`src/rtl/clock_set_ctrl.sv`:
```
// -----------------------------------------------------------------------------
// clock_set_ctrl
//   Timing and user-control sequencer for the clock. Produces the 1 Hz seconds
//   tick in RUN and drives a button FSM (RUN -> SET_H -> SET_M -> RUN) that
//   suppresses the tick and issues single or auto-repeat increments to the
//   hour or minute counter. This block is the only source of increment pulses
//   into the counter chain.
//
//   Optional feature macro: CLOCK_SET_DEBOUNCE_EN (adds a per-button debouncer
//   after the synchronizer; DEB_CYCLES is otherwise unused).
//
// Ports:
//   i_clk        system clock
//   i_rst        asynchronous, active-low reset
//   i_btn_mode   raw asynchronous mode button, active-high
//   i_btn_inc    raw asynchronous increment button, active-high
//   o_inc_sec    1-cycle pulse, seconds +1 (RUN only)
//   o_inc_min    1-cycle pulse, minutes +1 (SET_M only)
//   o_inc_hour   1-cycle pulse, hours +1 (SET_H only)
//   o_clr_sec    1-cycle pulse, clear seconds (on SET_M -> RUN)
//   o_mode       00 RUN, 01 SET_H, 10 SET_M
// -----------------------------------------------------------------------------
module clock_set_ctrl #(
    parameter int unsigned TICK_DIV    = 50000000,
    parameter int unsigned REPEAT_DIV  = 12500000,
    parameter int unsigned SYNC_STAGES = 2,
    parameter int unsigned DEB_CYCLES  = 1000000
) (
    input  logic       i_clk,
    input  logic       i_rst,
    input  logic       i_btn_mode,
    input  logic       i_btn_inc,
    output logic       o_inc_sec,
    output logic       o_inc_min,
    output logic       o_inc_hour,
    output logic       o_clr_sec,
    output logic [1:0] o_mode
);

    localparam int unsigned TickW = (TICK_DIV > 2) ? $clog2(TICK_DIV) : 1;
    localparam int unsigned RepW  = $clog2(2 * REPEAT_DIV);

    localparam logic [TickW-1:0] TickLast  = TickW'(TICK_DIV - 1);
    localparam logic [RepW-1:0]  RepFirst  = RepW'(2 * REPEAT_DIV - 1);
    localparam logic [RepW-1:0]  RepReload = RepW'(REPEAT_DIV);

    if (TICK_DIV < 2 || REPEAT_DIV < 2 || SYNC_STAGES < 2 || DEB_CYCLES < 1) begin : g_bad_param
        $error("clock_set_ctrl: parameter out of range");
    end

    typedef enum logic [1:0] {
        StRun  = 2'b00,
        StSetH = 2'b01,
        StSetM = 2'b10
    } state_t;

    // Button index 0 = mode, 1 = inc.
    logic [1:0]             w_btn;
    logic [SYNC_STAGES-1:0] r_sync [2];
    logic [1:0]             w_sync;
    logic [1:0]             w_lvl;
    logic [1:0]             r_prev;
    logic [1:0]             w_rise;

    assign w_btn = {i_btn_inc, i_btn_mode};

    always_ff @(posedge i_clk or negedge i_rst) begin
        if (!i_rst) begin
            for (int b = 0; b < 2; b++) begin
                r_sync[b] <= '0;
            end
        end else begin
            for (int b = 0; b < 2; b++) begin
                r_sync[b] <= {r_sync[b][SYNC_STAGES-2:0], w_btn[b]};
            end
        end
    end

    always_comb begin
        w_sync = '0;
        for (int b = 0; b < 2; b++) begin
            w_sync[b] = r_sync[b][SYNC_STAGES-1];
        end
    end

`ifdef CLOCK_SET_DEBOUNCE_EN
    localparam int unsigned      DebW    = $clog2(DEB_CYCLES + 1);
    localparam logic [DebW-1:0]  DebLast = DebW'(DEB_CYCLES - 1);

    logic [DebW-1:0] r_deb_cnt [2];
    logic [1:0]      r_deb_lvl;

    // Accepted level moves only after the synchronized level has disagreed
    // with it for DEB_CYCLES consecutive cycles; any return resets the count.
    always_ff @(posedge i_clk or negedge i_rst) begin
        if (!i_rst) begin
            r_deb_lvl <= '0;
            for (int b = 0; b < 2; b++) begin
                r_deb_cnt[b] <= '0;
            end
        end else begin
            for (int b = 0; b < 2; b++) begin
                if (w_sync[b] == r_deb_lvl[b]) begin
                    r_deb_cnt[b] <= '0;
                end else if (r_deb_cnt[b] == DebLast) begin
                    r_deb_lvl[b] <= w_sync[b];
                    r_deb_cnt[b] <= '0;
                end else begin
                    r_deb_cnt[b] <= r_deb_cnt[b] + 1'b1;
                end
            end
        end
    end

    assign w_lvl = r_deb_lvl;
`else
    assign w_lvl = w_sync;
`endif

    always_ff @(posedge i_clk or negedge i_rst) begin
        if (!i_rst) begin
            r_prev <= '0;
        end else begin
            r_prev <= w_lvl;
        end
    end

    assign w_rise = w_lvl & ~r_prev;

    logic w_mode_rise;
    logic w_inc_rise;
    logic w_inc_lvl;

    assign w_mode_rise = w_rise[0];
    assign w_inc_rise  = w_rise[1];
    assign w_inc_lvl   = w_lvl[1];

    state_t           r_state;
    logic [TickW-1:0] r_tick_cnt;
    logic [RepW-1:0]  r_rep_cnt;
    logic             r_rep_en;
    logic             r_inc_sec;
    logic             r_inc_min;
    logic             r_inc_hour;
    logic             r_clr_sec;

    always_ff @(posedge i_clk or negedge i_rst) begin
        if (!i_rst) begin
            r_state    <= StRun;
            r_tick_cnt <= '0;
            r_rep_cnt  <= '0;
            r_rep_en   <= 1'b0;
            r_inc_sec  <= 1'b0;
            r_inc_min  <= 1'b0;
            r_inc_hour <= 1'b0;
            r_clr_sec  <= 1'b0;
        end else begin
            r_inc_sec  <= 1'b0;
            r_inc_min  <= 1'b0;
            r_inc_hour <= 1'b0;
            r_clr_sec  <= 1'b0;
            case (r_state)
                StRun: begin
                    r_rep_en  <= 1'b0;
                    r_rep_cnt <= '0;
                    if (w_mode_rise) begin
                        // Leaving RUN: the tick is dropped so no inc_sec
                        // appears alongside a set-mode state.
                        r_state    <= StSetH;
                        r_tick_cnt <= '0;
                    end else if (r_tick_cnt == TickLast) begin
                        r_tick_cnt <= '0;
                        r_inc_sec  <= 1'b1;
                    end else begin
                        r_tick_cnt <= r_tick_cnt + 1'b1;
                    end
                end
                StSetH, StSetM: begin
                    r_tick_cnt <= '0;
                    if (w_mode_rise) begin
                        // Mode wins over a coincident inc edge; repeat is
                        // disarmed until the next accepted inc press.
                        r_state   <= (r_state == StSetH) ? StSetM : StRun;
                        r_clr_sec <= (r_state == StSetM);
                        r_rep_en  <= 1'b0;
                        r_rep_cnt <= '0;
                    end else if (w_inc_rise) begin
                        r_inc_hour <= (r_state == StSetH);
                        r_inc_min  <= (r_state == StSetM);
                        r_rep_en   <= 1'b1;
                        r_rep_cnt  <= '0;
                    end else if (r_rep_en && w_inc_lvl) begin
                        // First repeat after 2*REPEAT_DIV, later ones every
                        // REPEAT_DIV: reload to REPEAT_DIV after each pulse.
                        if (r_rep_cnt == RepFirst) begin
                            r_inc_hour <= (r_state == StSetH);
                            r_inc_min  <= (r_state == StSetM);
                            r_rep_cnt  <= RepReload;
                        end else begin
                            r_rep_cnt <= r_rep_cnt + 1'b1;
                        end
                    end else begin
                        r_rep_en  <= 1'b0;
                        r_rep_cnt <= '0;
                    end
                end
                default: begin
                    r_state    <= StRun;
                    r_tick_cnt <= '0;
                    r_rep_en   <= 1'b0;
                    r_rep_cnt  <= '0;
                end
            endcase
        end
    end

    assign o_inc_sec  = r_inc_sec;
    assign o_inc_min  = r_inc_min;
    assign o_inc_hour = r_inc_hour;
    assign o_clr_sec  = r_clr_sec;
    assign o_mode     = r_state;

endmodule

```
`config.mk`:
```
export PLATFORM = ihp-sg13g2
export DESIGN_NAME = clock_set_ctrl
export DESIGN_NICKNAME = d
export VERILOG_FILES = /design/src/rtl/clock_set_ctrl.sv
export SDC_FILE = /design/constraint.sdc
export NUM_CORES = 1
export LEC_CHECK = 0
export BUFFER_PORTS_ARGS = -buffer_cell sg13g2_buf_4
export CAP_MARGIN = 20
export CORE_UTILIZATION = 30
export DETAILED_ROUTE_END_ITERATION = 8
export GPL_ROUTABILITY_DRIVEN = 0
export PLACE_DENSITY = 0.43
export SLEW_MARGIN = 10
export SYNTH_ARGS = -nofsm -noshare
export SYNTH_HDL_FRONTEND = slang
export SYNTH_SLANG_ARGS = --single-unit
```
`constraint.sdc`:
```
create_clock -name i_clk -period 1.7 [get_ports i_clk]
set_clock_uncertainty 0.15 [all_clocks]
set_input_delay 0.34 -clock i_clk [delete_from_list [all_inputs] [get_ports i_clk]]
set_output_delay 0.34 -clock i_clk [all_outputs]
set_load 0.01 [all_outputs]
```
# [Word-level counts from Yosys, hierarchy flattened]
# Index checks and enable logic that the tools add are counted.
[totals] regBits=64 input_bits=4 wordCells=57
[classes] n_addsub=2 eq_ne=7 mux=31 bitwise=2 reduce_logical=4
[op_table] cell="$mux 25" n=5
[op_table] cell="$mux 26" n=3
[op_table] cell="$add 26x1->26 const B" n=1
[op_table] cell="$eq 26x26->1 const B" n=1
[op_table] cell="$add 25x1->25 const B" n=1
[op_table] cell="$eq 25x25->1 const B" n=1
[op_table] cell="$mux 1" n=19
[op_table] cell="$mux 2" n=3
[op_table] cell="$ne 2x2->1 const B" n=2
[op_table] cell="$ne 4x4->1 const B" n=1
[op_table] cell="$pmux 2 s2" n=1
[op_table] cell="$and 2x2->2" n=1
[op_table] cell="$eq 2x1->1 const B" n=1
[op_table] cell="$eq 2x2->1 const B" n=1
[op_table] cell="$logic_not 2->1" n=1
[op_table] cell="$not 2->2" n=1
[op_table] cell="$reduce_and 2->1" n=1
[op_table] cell="$reduce_or 2->1" n=1
[op_table] cell="$logic_and 1x1->1" n=1

# [Longest topological paths before layout]
# Gate-level depths: netlist (run 1).
[logic_depth] depth_word=6 mapped_depth=7 ltp_nobuf=5

# [Least setup slack after synthesis (run 1)]
# OpenSTA, ideal clock, no wires.
[synth_timing] kind="reg-to-reg" from="register r_rep_cnt[0]" to="register r_rep_cnt[20]" setup_time_ns=0.124 t_arrival_ns=1.026 slack_ns=0.400 stages_incl_launch_ff=7 path_buffers=1 cell_sequence="dfrbpq_1 -> nand4_1 -> or4_1 -> buf_4 -> nor4_1 -> xnor2_1 -> nor2_1"
[synth_between] elab_chain_len=6 elab_cells_between_ends=7 classes_between="add/sub (1); eq/ne (1); mux (5)"
[synth_lines] item="from (decl)" line_no="140" rtl="logic [RepW-1:0] r_rep_cnt;"
[synth_lines] item="from (signal assigned)" line_no="198" rtl="r_rep_cnt <= RepReload;"
[synth_lines] item="from (signal assigned)" line_no="200" rtl="r_rep_cnt <= r_rep_cnt + 1'b1;"
[synth_lines] item="$add 25x1->25 or $eq 25x25->1 (tied branches)" line_no="200, 195"
[synth_lines] item="$mux 25 (*)" line_no="195" rtl="if (r_rep_cnt == RepFirst) begin"
[synth_lines] item="$mux 25 (*)" line_no="192" rtl="end else if (r_rep_en && w_inc_lvl) begin"
[synth_lines] item="$mux 25 (*)" line_no="187" rtl="end else if (w_inc_rise) begin"
[synth_lines] item="$mux 25 (*)" line_no="180" rtl="if (w_mode_rise) begin"
[synth_lines] item="$mux 25 (*)" line_no="162" rtl="case (r_state)"
# Every way passes the cells marked *; elsewhere a longest branch is shown, timed or not.
# A chain may end at the register's enable or synchronous reset.

# [Worst setup path after layout (run 1)]
# Same ends and word-level chain as after synthesis.

==> metrics.md, run 1 <==
| Metric | Value |
|---|---|
| Number of max-cap violations | `0` |
| Initial cell density of the core | `0.3059` |
| Synthesized instance count | `a little under 300` |
| Slowest CP cell | `or4_1` |
| Routed Antenna Nets | `0` |
| Fmax | `approximately 670 MHz` |
| Final wirelength | `just under 8000 µm` |
| First-pass GRT wire length | `~13,000 µm` |
| Sequential Area | `about 3100 µm²` |
| # fillers | `about 1,100` |
| DRT Pass-1 Iters | `4` |
| Most used flip-flop cell after synthesis | `dfrbpq_1` |
| Yosys warnings | `1` |
| Core area | `17,720 µm²` |
| Critical path destination | `r_rep_cnt[20]` |
| Pin count of the biggest net entering global routing | `17` |
| R2R Path End | `r_rep_cnt[20]` |
| Drt wl/cell | `between 20 and 25 µm` |
| Sequence of cells on the critical path | `nand4_1 -> or4_1 -> nor4_1 -> xnor2_1 -> nor2_1` |
| Startpoint Class | `flop` |
| Critical Path RT | `about 1.8 ns` |
| Peak supply drop | `roughly 5.5 mV` |
| LEAKAGE | `approximately 750 nW` |
| Initial antenna violation count | `0` |
| #FFs+latches synth | `between 60 and 70` |
| Largest cells by area after synthesis | `dfrbpq_1 58%, nor2_1 7.0%, xor2_1 7.0%, xnor2_1 5.4%, nand4_1 3.8%` |
| Footprint of the multi-input gates | `between 2000 and 2500 µm²` |
| Count of input and output buffers | `9` |
| Die W | `~170 µm` |
| CTS Sinks | `64` |
| Pwr dens | `574.2 nW/µm²` |
| Cell taking the most area after synthesis | `dfrbpq_1` |
| Proportion of layout cells with a drive suffix above 1 | `0.1018` |
| Gr usage total | `0.04182` |
| CP Capture Type | `flop` |
| CTS clock-pin slew for the worst setup and hold paths | `around 0.03 ns` |
| Residual DRC | `0` |
| Pins over their slew limit | `0` |
| Final setup viols | `0` |
| Top post-synthesis cells by count | `64 x dfrbpq_1, 52 x nor2_1, 26 x xor2_1` |
| Die area | `between 20,000 and 30,000 µm²` |
| CTS root buffer | `buf_4` |
| 1st-iter DRT viols | `between 80 and 90` |
| PostCTS Resize Cnt | `0` |
| Worst-margin pin slew | `~0.32 ns` |
| Hold Crit Class | `flop to flop` |
| Share of the synthesized area in the top cell type | `0.5785` |
| Max_slew headroom | `0.8743` |
| NumNets Final | `340` |
| Syn_nets | `around 300` |
| Clock tree from TritonCTS | `built` |
| Failing checks | `fanout limit` |
| Number of diodes | `0` |
| Final hold vios | `0` |
| Via count | `2,063` |
| WP data arrival | `approximately 1.6 ns` |
| Slowest stage delay, CP | `0.37 ns` |
| Pins over their fanout limit | `1` |
| Ports | `10` |
| Area Overhead vs Synth | `12.45%` |
| Synth Cell Area | `5420 µm²` |
| Worst r2r path cells | `5` |
| TAP cells | `0` |
| Via density | `roughly 6.2` |
| GRT Residual Overflow | `0` |
| Fin util | `0.3440` |
| RSZ-0062 raised after global routing | `no` |
| Crit-path max FO | `8` |
| R2r startpoint | `r_rep_cnt[0]` |
| Latest clock arrival within the worst-skew pair | `0.34 ns` |
| R2R setup slack | `0.21 ns` |
| Top-count cell post-synth | `dfrbpq_1` |
| Die extent in y | `169.4 µm` |
| Row count | `35` |
| Syn avg cell area | `between 15 and 20 µm²` |
| Status | `finished, violations left` |
| CTS Buffer Depth | `2` |
| Tmin final | `about 1.5 ns` |
| Setup TNS | `0 ns` |
| Period Utilization, post-route | `0.8754` |
| DP Wirelength | `~5600 µm` |
| H-tree Lvls | `4` |
| Vias in the first global route | `~2,200` |
| CP startpoint | `r_rep_cnt[0]` |
| Setup CP Type | `flop to flop` |
| Yosys cell types | `26` |
| CTS Buf Count | `17` |
| Sequential cell area fraction in the yosys report | `0.5785` |
[kinds of logic after synthesis]
kind of cell	after synthesis	synth area share
AND/OR/NAND/NOR	152	0.2551
flip-flops	64	0.5785
AO/OA/AOI/OAI	11	0.01942
XOR/XNOR	46	0.1232
buffers and inverters	18	0.02377
[worst max-delay path, delay by kind of cell, from the launching register on]
kind	cells	cell delay, ns
simple gates	4	0.85
flops	1	0.24
xor+xnor	1	0.13
[repair_timing]
action	CTS	global route
setup buffers	0	0
endpoints found under the hold margin	2	0
hold buffers	2	0
[metal layers]
metal	wire length, µm	vias up	track usage
Metal5	0	-	0
Metal2	4201	921	0.1027
Metal1	-	1136	-
Metal4	13	0	0
Metal3	3522	6	0.06822
[cells in the final DEF (no fill, tap or decap), types with 3 or more instances in the layout]
cell | synthesis | final
dfrbpq_1 | 64 | 64
inv_1 | 10 | 10
or2_1 | 3 | 3
nand2_1 | 17 | 17
nor4_1 | 7 | 7
nor2b_1 | 4 | 4
buf_8 | 0 | 17
nand3_1 | 16 | 16
or4_1 | 3 | 3
nand4_1 | 19 | 19
nor3_1 | 15 | 15
a21oi_1 | 8 | 8
xor2_1 | 26 | 26
nand2b_1 | 4 | 4
buf_1 | 5 | 19
and2_1 | 3 | 3
nor4_2 | 3 | 3
nor2_1 | 52 | 52
and3_1 | 3 | 3
buf_4 | 2 | 11
xnor2_1 | 20 | 20
[worst min path at each step]
stage / startpoint / endpoint / cells after the start
floorplan: r_sync[0] / r_sync[1] / 0
global placement: r_sync[0] / r_sync[1] / 0
detailed placement: r_sync[2] / r_sync[3] / 0
CTS: r_sync[2] / r_sync[3] / 0
global route: r_sync[0] / r_sync[1] / 0
finish: r_sync[2] / r_sync[3] / 0
[state kept, by name (all words and copies together) (netlist names)]
signal and count:
o_clr_sec 1, o_inc_hour 1, o_inc_min 1, o_inc_sec 1
o_mode 2, r_prev 2, r_rep_cnt 25, r_rep_en 1
r_sync 4, r_tick_cnt 26
[cell type report]
type | instances | area share
Timing Repair Buffer | 34 | 0.05865
Inverter | 10 | 0.008931
Sequential cell | 64 | 0.5144
Multi-Input combinational cell | 209 | 0.3537
Clock buffer | 17 | 0.06430
[stage by stage]
stage	hold slack [ns]	worst slack, ns	instance area [µm²]	instances	power [mW]
2_1_floorplan	0.03358	0.3999	5420	291	2.280
3_3_place_gp	0.03414	0.2333	5670	315	2.403
3_5_place_dp	0.03422	0.2116	5670	315	2.402
4_1_cts	0.04694	0.1930	6095	334	3.539
5_1_grt	0.05405	0.02997	6095	334	3.645
6_report	0.04631	0.2118	6095	334	3.499
[power by group]
part,internal (mW),switching [mW],total [mW]
clock network,0.708,0.413,1.12
registers,2.11,0.0343,2.14
logic,0.104,0.133,0.237
total,2.92,0.580,3.50
(Power assumes the default switching activity.)
==> inputs of run 2 (changes only) <==
--- a/config.mk
+++ b/config.mk
@@ -7,10 +7,10 @@
 export LEC_CHECK = 0
 export BUFFER_PORTS_ARGS = -buffer_cell sg13g2_buf_4
 export CAP_MARGIN = 20
-export CORE_UTILIZATION = 30
+export CORE_UTILIZATION = 40
 export DETAILED_ROUTE_END_ITERATION = 8
 export GPL_ROUTABILITY_DRIVEN = 0
-export PLACE_DENSITY = 0.43
+export PLACE_DENSITY = 0.54
 export SLEW_MARGIN = 10
 export SYNTH_ARGS = -nofsm -noshare
 export SYNTH_HDL_FRONTEND = slang
==> metrics.md, run 2 (synthesis results as in run 1) <==
| Metric | Value |
|---|---|
| Status | `finished, violations left` |
| Failing checks | `fanout limit` |
| Vias in the first global route | `2,202 (-1.3%)` |
| Crit path depth | `6 (+1)` |
| DP Wirelength | `5201 µm (-7.4%)` |
| Crit-path max FO | `8 (unchanged)` |
| Ports | `10 (unchanged)` |
| Slowest stage delay, CP | `0.25 ns (-0.12 ns)` |
| Final setup viols | `0 (unchanged)` |
| R2R Path End | `r_tick_cnt[14]` |
| CTS Buffer Depth | `2 (unchanged)` |
| LEAKAGE | `471.3 nW (-37%)` |
| CP Capture Type | `flop` |
| RSZ-0062 raised after global routing | `no` |
| Via density | `6.145 (-0.52%)` |
| WP buf/inv | `2 (+2)` |
| Core area | `13,120 µm² (-26%)` |
| CTS Sinks | `64 (unchanged)` |
| Peak supply drop | `4.755 mV (-13%)` |
| Routed Antenna Nets | `0 (unchanged)` |
| Residual DRC | `0 (unchanged)` |
| Pwr dens | `571.4 nW/µm² (-0.48%)` |
| First-pass GRT wire length | `12,460 µm (-7.0%)` |
| Hold Crit Class | `flop to flop` |
| Min setup slack post-route | `0.2282 ns (+0.01644 ns)` |
| NumNets Final | `338 (-0.59%)` |
| Commonest non-fill, non-tap cell in the layout | `dfrbpq_1` |
| GRT Residual Overflow | `0 (unchanged)` |
| Area Overhead vs Synth | `11.92%` |
| Pins over their slew limit | `0 (unchanged)` |
| Post-DP Area | `5641 µm² (-0.51%)` |
| DP Worst Slack | `0.2273 ns (+0.01562 ns)` |
| Pint | `2.901 mW (-0.60%)` |
| Slowest CP cell | `nand4_1` |
| Finished Cell Area | `6066 µm² (-0.48%)` |
| Final non-filler cell total | `332 (-0.60%)` |
| Post-CTS setup repair buffer count | `0 (unchanged)` |
| Sequence of cells on the critical path | `inv_1 -> nor4_1 -> nand4_1 -> o21ai_1 -> buf_1 -> nor2_1` |
| R2R setup slack | `0.23 ns (+0.02 ns)` |
| Die W | `151.4 µm (-11%)` |
| Die area | `22,920 µm² (-20%)` |
| Largest regs | `r_tick_cnt x26, r_rep_cnt x25, r_sync x4` |
| Initial cell density of the core | `0.4131 (+0.1073)` |
| TAP cells | `0 (unchanged)` |
| Setup CP Type | `flop to flop` |
| Max_slew headroom | `0.8790 (+0.004756)` |
| Startpoint Class | `flop` |
| Gr usage total | `0.04710 (+0.005285)` |
| Seq pwr share | `0.617 (+0.005)` |
| Pins over their fanout limit | `1 (unchanged)` |
| DRT Pass-1 Iters | `3 (-1)` |
| CTS Buf Count | `17 (unchanged)` |
| Final Hold Slack | `0.04310 ns (-0.003213 ns)` |
| Combinational fraction of design power | `0.062 (-0.006)` |
| Switching power | `0.5647 mW (-2.7%)` |
| Via count | `2,040 (-1.1%)` |
| 1st-iter DRT viols | `95 (+12%)` |
| Delay-heaviest family, CP | `simple AND/OR/NAND/NOR gates` |
| Proportion of layout cells with a drive suffix above 1 | `0.1024 (+0.0006132)` |
| Drt wl/cell | `21.52 µm (-7.1%)` |
| Latest clock arrival within the worst-skew pair | `0.33 ns (about the same)` |
| Max FFs per register | `26 (unchanged)` |
| Worst-margin pin slew | `0.3033 ns (-0.01192 ns)` |
| Clock tree from TritonCTS | `built` |
| H-tree Lvls | `4 (unchanged)` |
| Die extent in y | `151.4 µm (-11%)` |
| Placed Cells | `313 (-0.63%)` |
| Fmax | `679.4 MHz (+1.1%)` |
| Worst r2r path cells | `6 (+1)` |
| Number of max-cap violations | `0 (unchanged)` |
| Critical Path RT | `1.75 ns (about the same)` |
| Final hold vios | `0 (unchanged)` |
| Initial antenna violation count | `0 (unchanged)` |
| CTS root buffer | `buf_4` |
| CTS clock-pin slew for the worst setup and hold paths | `0.03 ns (about the same)` |
| Critical path destination | `r_tick_cnt[14]` |
| Pin count of the biggest net entering global routing | `17 (unchanged)` |
| Period Utilization, post-route | `0.8658 (-0.009671)` |
| Number of diodes | `0 (unchanged)` |
| Final wirelength | `7143 µm (-7.7%)` |
| Tmin final | `1.472 ns (-0.01644 ns)` |
| Setup TNS | `0 ns (unchanged)` |
| CP startpoint | `r_tick_cnt[17]` |
| R2r startpoint | `r_tick_cnt[17]` |
| WP data arrival | `1.53 ns (-0.02 ns)` |
| Row count | `30 (-14%)` |
| PostCTS Resize Cnt | `0 (unchanged)` |
| Count of input and output buffers | `9 (unchanged)` |
| Top reg by flops | `r_tick_cnt` |
| Sw Share | `0.1629 (-0.002864)` |
| Clock power frac | `0.321 (about the same)` |
| Most frequent cells in the layout | `64 x dfrbpq_1, 52 x nor2_1, 26 x xor2_1` |
-- run 2: layout make-up --
type / count / area [µm²]
inverters: 10 / 54.43
multi-input cells: 209 / 2156
repair buffers: 32 / 328.4
fillers: 762 / 7053
clock buffers: 17 / 391.9
flip-flops and latches: 64 / 3135
-- run 2: per-stage QoR --
step,util,total power [mW]
5_1_grt,0.4624,3.599
6_report,0.4624,3.466
2_1_floorplan,-,2.280
3_5_place_dp,0.4300,2.375
4_1_cts,0.4624,3.498
3_3_place_gp,0.4300,2.377
-- run 2: power by group through the flow --
stage	combinational [mW]	clock [mW]	sequential, mW
6_report	0.215	1.11	2.14
2_1_floorplan	0.122	0	2.16
3_3_place_gp	0.220	0	2.16
3_5_place_dp	0.216	0	2.16
5_1_grt	0.246	1.21	2.14
4_1_cts	0.221	1.14	2.14
-- run 2: repair_timing --
item                                   CTS  global route
setup endpoints to repair                0             0
hold buffers                             2             0
endpoints found under the hold margin    2             0
-- run 2: how the worst min path moves through the flow --
stage	startpoint	to	slack [ns]	depth (start not counted)
global route	i_rst	r_tick_cnt[20]	0.05	1
global placement	r_sync[2]	r_sync[3]	0.03	0
CTS	r_sync[0]	r_sync[1]	0.04	0
floorplan	r_sync[0]	r_sync[1]	0.03	0
detailed placement	r_sync[0]	r_sync[1]	0.04	0
finish	r_sync[0]	r_sync[1]	0.04	0
-- run 2: metal layers --
layer | routed length [µm] | track usage
Metal2 | 3976 | 0.1132
Metal3 | 3137 | 0.07912
Metal4 | 29 | 0
Metal5 | 0 | 0
==> inputs of run 3 (changes only) <==
--- a/config.mk
+++ b/config.mk
@@ -7,10 +7,10 @@
 export LEC_CHECK = 0
 export BUFFER_PORTS_ARGS = -buffer_cell sg13g2_buf_4
 export CAP_MARGIN = 20
-export CORE_UTILIZATION = 40
+export CORE_UTILIZATION = 50
 export DETAILED_ROUTE_END_ITERATION = 8
 export GPL_ROUTABILITY_DRIVEN = 0
-export PLACE_DENSITY = 0.54
+export PLACE_DENSITY = 0.66
 export SLEW_MARGIN = 10
 export SYNTH_ARGS = -nofsm -noshare
 export SYNTH_HDL_FRONTEND = slang
==> metrics.md, run 3 (synthesis results as in run 1) <==
| Metric | Value |
|---|---|
| Routed Antenna Nets | `0 (unchanged)` |
| Hold Crit Class | `flop to flop` |
| Final setup viols | `0 (unchanged)` |
| Die extent in y | `139.1 µm (-8.1%)` |
| Row count | `27 (-10%)` |
| Seq pwr share | `0.619 (+0.002)` |
| Initial antenna violation count | `0 (unchanged)` |
| Residual DRC | `0 (unchanged)` |
| Sw Share | `0.1608 (-0.002096)` |
| Pin count of the biggest net entering global routing | `17 (unchanged)` |
| CP Capture Type | `flop` |
| Count of input and output buffers | `9 (unchanged)` |
| Largest regs | `r_tick_cnt x26, r_rep_cnt x25, r_sync x4` |
| Status | `finished, violations left` |
| Proportion of layout cells with a drive suffix above 1 | `0.09610 (-0.006314)` |
| Sequential Area | `3135 µm² (unchanged)` |
| Min setup slack post-route | `0.1918 ns (-0.03643 ns)` |
| Period Utilization, post-route | `0.8872 (+0.02143)` |
| Post-DP Area | `5645 µm² (about the same)` |
| Ports | `10 (unchanged)` |
| Gr usage total | `0.05600 (+0.008901)` |
| PostCTS Resize Cnt | `0 (unchanged)` |
| Die area | `19,350 µm² (-16%)` |
| Switching power | `0.5560 mW (-1.6%)` |
| Sequence of cells on the critical path | `nand4_1 -> or4_1 -> nor4_1 -> xnor2_1 -> nor2_1` |
| Tmin final | `1.508 ns (+0.03643 ns)` |
| Final hold vios | `0 (unchanged)` |
| DRT Pass-1 Iters | `6 (+3)` |
| GRT Residual Overflow | `0 (unchanged)` |
| Worst-margin pin slew | `0.2878 ns (-0.01553 ns)` |
| Max Used Layer | `Metal4` |
| CTS root buffer | `buf_4` |
| Finished Cell Area | `6069 µm² (about the same)` |
| DR WL Metal3 | `3008 µm (-4.1%)` |
| CTS Sinks | `64 (unchanged)` |
| Post-CTS setup repair buffer count | `0 (unchanged)` |
| TAP cells | `0 (unchanged)` |
| Fmax | `663.0 MHz (-2.4%)` |
| Footprint of the multi-input gates | `2156 µm² (unchanged)` |
| Pins over their slew limit | `0 (unchanged)` |
| DP Worst Slack | `0.1868 ns (-0.04045 ns)` |
| H-tree Lvls | `4 (unchanged)` |
| Slowest CP cell | `or4_1` |
| Final Hold Slack | `0.04533 ns (+0.002229 ns)` |
| Number of diodes | `0 (unchanged)` |
| Setup CP Type | `flop to flop` |
| Vias in the first global route | `2,165 (-1.7%)` |
| Core area | `10,580 µm² (-19%)` |
| CTS Hold Bufs | `2 (unchanged)` |
| Final wirelength | `7026 µm (-1.6%)` |
| Most frequent cells in the layout | `64 x dfrbpq_1, 52 x nor2_1, 26 x xor2_1` |
| Crit-path max FO | `8 (unchanged)` |
| Pwr dens | `569.6 nW/µm² (-0.33%)` |
| CTS clock-pin slew for the worst setup and hold paths | `0.03 ns (about the same)` |
| Initial cell density of the core | `0.5122 (+0.09903)` |
| 1st-iter DRT viols | `119 (+25%)` |
| Commonest non-fill, non-tap cell in the layout | `dfrbpq_1` |
| Slowest stage delay, CP | `0.36 ns (+0.11 ns)` |
| Max FFs per register | `26 (unchanged)` |
| Startpoint Class | `flop` |
| R2R setup slack | `0.19 ns (-0.04 ns)` |
| Max_slew headroom | `0.8852 (+0.006194)` |
| Peak supply drop | `5.067 mV (+6.6%)` |
| LEAKAGE | `309.0 nW (-34%)` |
| Clock tree from TritonCTS | `built` |
| First-pass GRT wire length | `12,230 µm (-1.9%)` |
| Die W | `139.1 µm (-8.1%)` |
| Routed length on Metal4 | `48 µm (+66%)` |
| CTS Buf Count | `17 (unchanged)` |
| Clock power frac | `0.320 (about the same)` |
| Number of max-cap violations | `0 (unchanged)` |
| Pint | `2.901 mW (about the same)` |
| WP data arrival | `1.56 ns (+0.03 ns)` |
| Via density | `6.135 (-0.15%)` |
| # fillers | `570 (-25%)` |
| Via count | `2,043 (+0.15%)` |
| Setup TNS | `0 ns (unchanged)` |
| NumNets Final | `339 (+0.30%)` |
| Pins over their fanout limit | `1 (unchanged)` |
| Area Overhead vs Synth | `11.99% (about the same)` |
| DP Wirelength | `5158 µm (-0.82%)` |
| Failing checks | `fanout limit` |
| Latest clock arrival within the worst-skew pair | `0.33 ns (about the same)` |
| Combinational fraction of design power | `0.061 (about the same)` |
| DRT Metal2 WL | `3969 µm (-0.18%)` |
| Critical Path RT | `1.75 ns (about the same)` |
| Drt wl/cell | `21.10 µm (-1.9%)` |
| Top reg by flops | `r_tick_cnt` |
| CTS Buffer Depth | `2 (unchanged)` |
| RSZ-0062 raised after global routing | `no` |
## run 3: cell type report
cell class / count / share of cell area
multi-input cells: 209 / 0.3552
clock buffers: 17 / 0.06457
repair buffers: 33 / 0.05471
flip-flops and latches: 64 / 0.5166
inverters: 10 / 0.008969
## run 3: critical path, delay by kind of cell (launching register included)
| family | cells | cell delay [ns] |
|---|---|---|
| AND/OR/NAND/NOR | 4 | 0.85 |
| flip-flops | 1 | 0.24 |
| XOR/XNOR | 1 | 0.14 |
## run 3: layer usage
layer	GRT usage	vias to the layer above
Metal4	0.0007236	0
Metal2	0.1433	902
Metal5	0	-
Metal3	0.08697	10
Metal1	-	1131
## run 3: final timing paths
| check | startpoint | endpoint | cells after the start |
|---|---|---|---|
| setup / recovery | r_rep_cnt[0] | r_rep_cnt[20] | 5 |
| hold / removal | r_sync[2] | r_sync[3] | 0 |
| setup reg to reg | r_rep_cnt[0] | r_rep_cnt[20] | 5 |
| hold reg to reg | r_sync[2] | r_sync[3] | 0 |
| max in group asynchronous | i_rst | r_rep_cnt[21] | 3 |
| min in group asynchronous | i_rst | r_tick_cnt[15] | 1 |
## run 3: power groups by stage
stage                     Sequential [mW]  Combinational (mW)  Clock (mW)
after floorplan                      2.16               0.122           0
after global placement               2.16               0.217           0
after detailed placement             2.16               0.214           0
after CTS                            2.14               0.218        1.13
after global routing                 2.14               0.240        1.20
final                                2.14               0.212        1.11
## run 3: metrics by stage
| step | utilization | power [mW] | cells |
|---|---|---|---|
| after floorplan | - | 2.280 | 291 |
| after global placement | 0.5334 | 2.374 | 314 |
| after detailed placement | 0.5334 | 2.373 | 314 |
| after CTS | 0.5736 | 3.486 | 333 |
| after global routing | 0.5736 | 3.585 | 333 |
| final | 0.5736 | 3.457 | 333 |
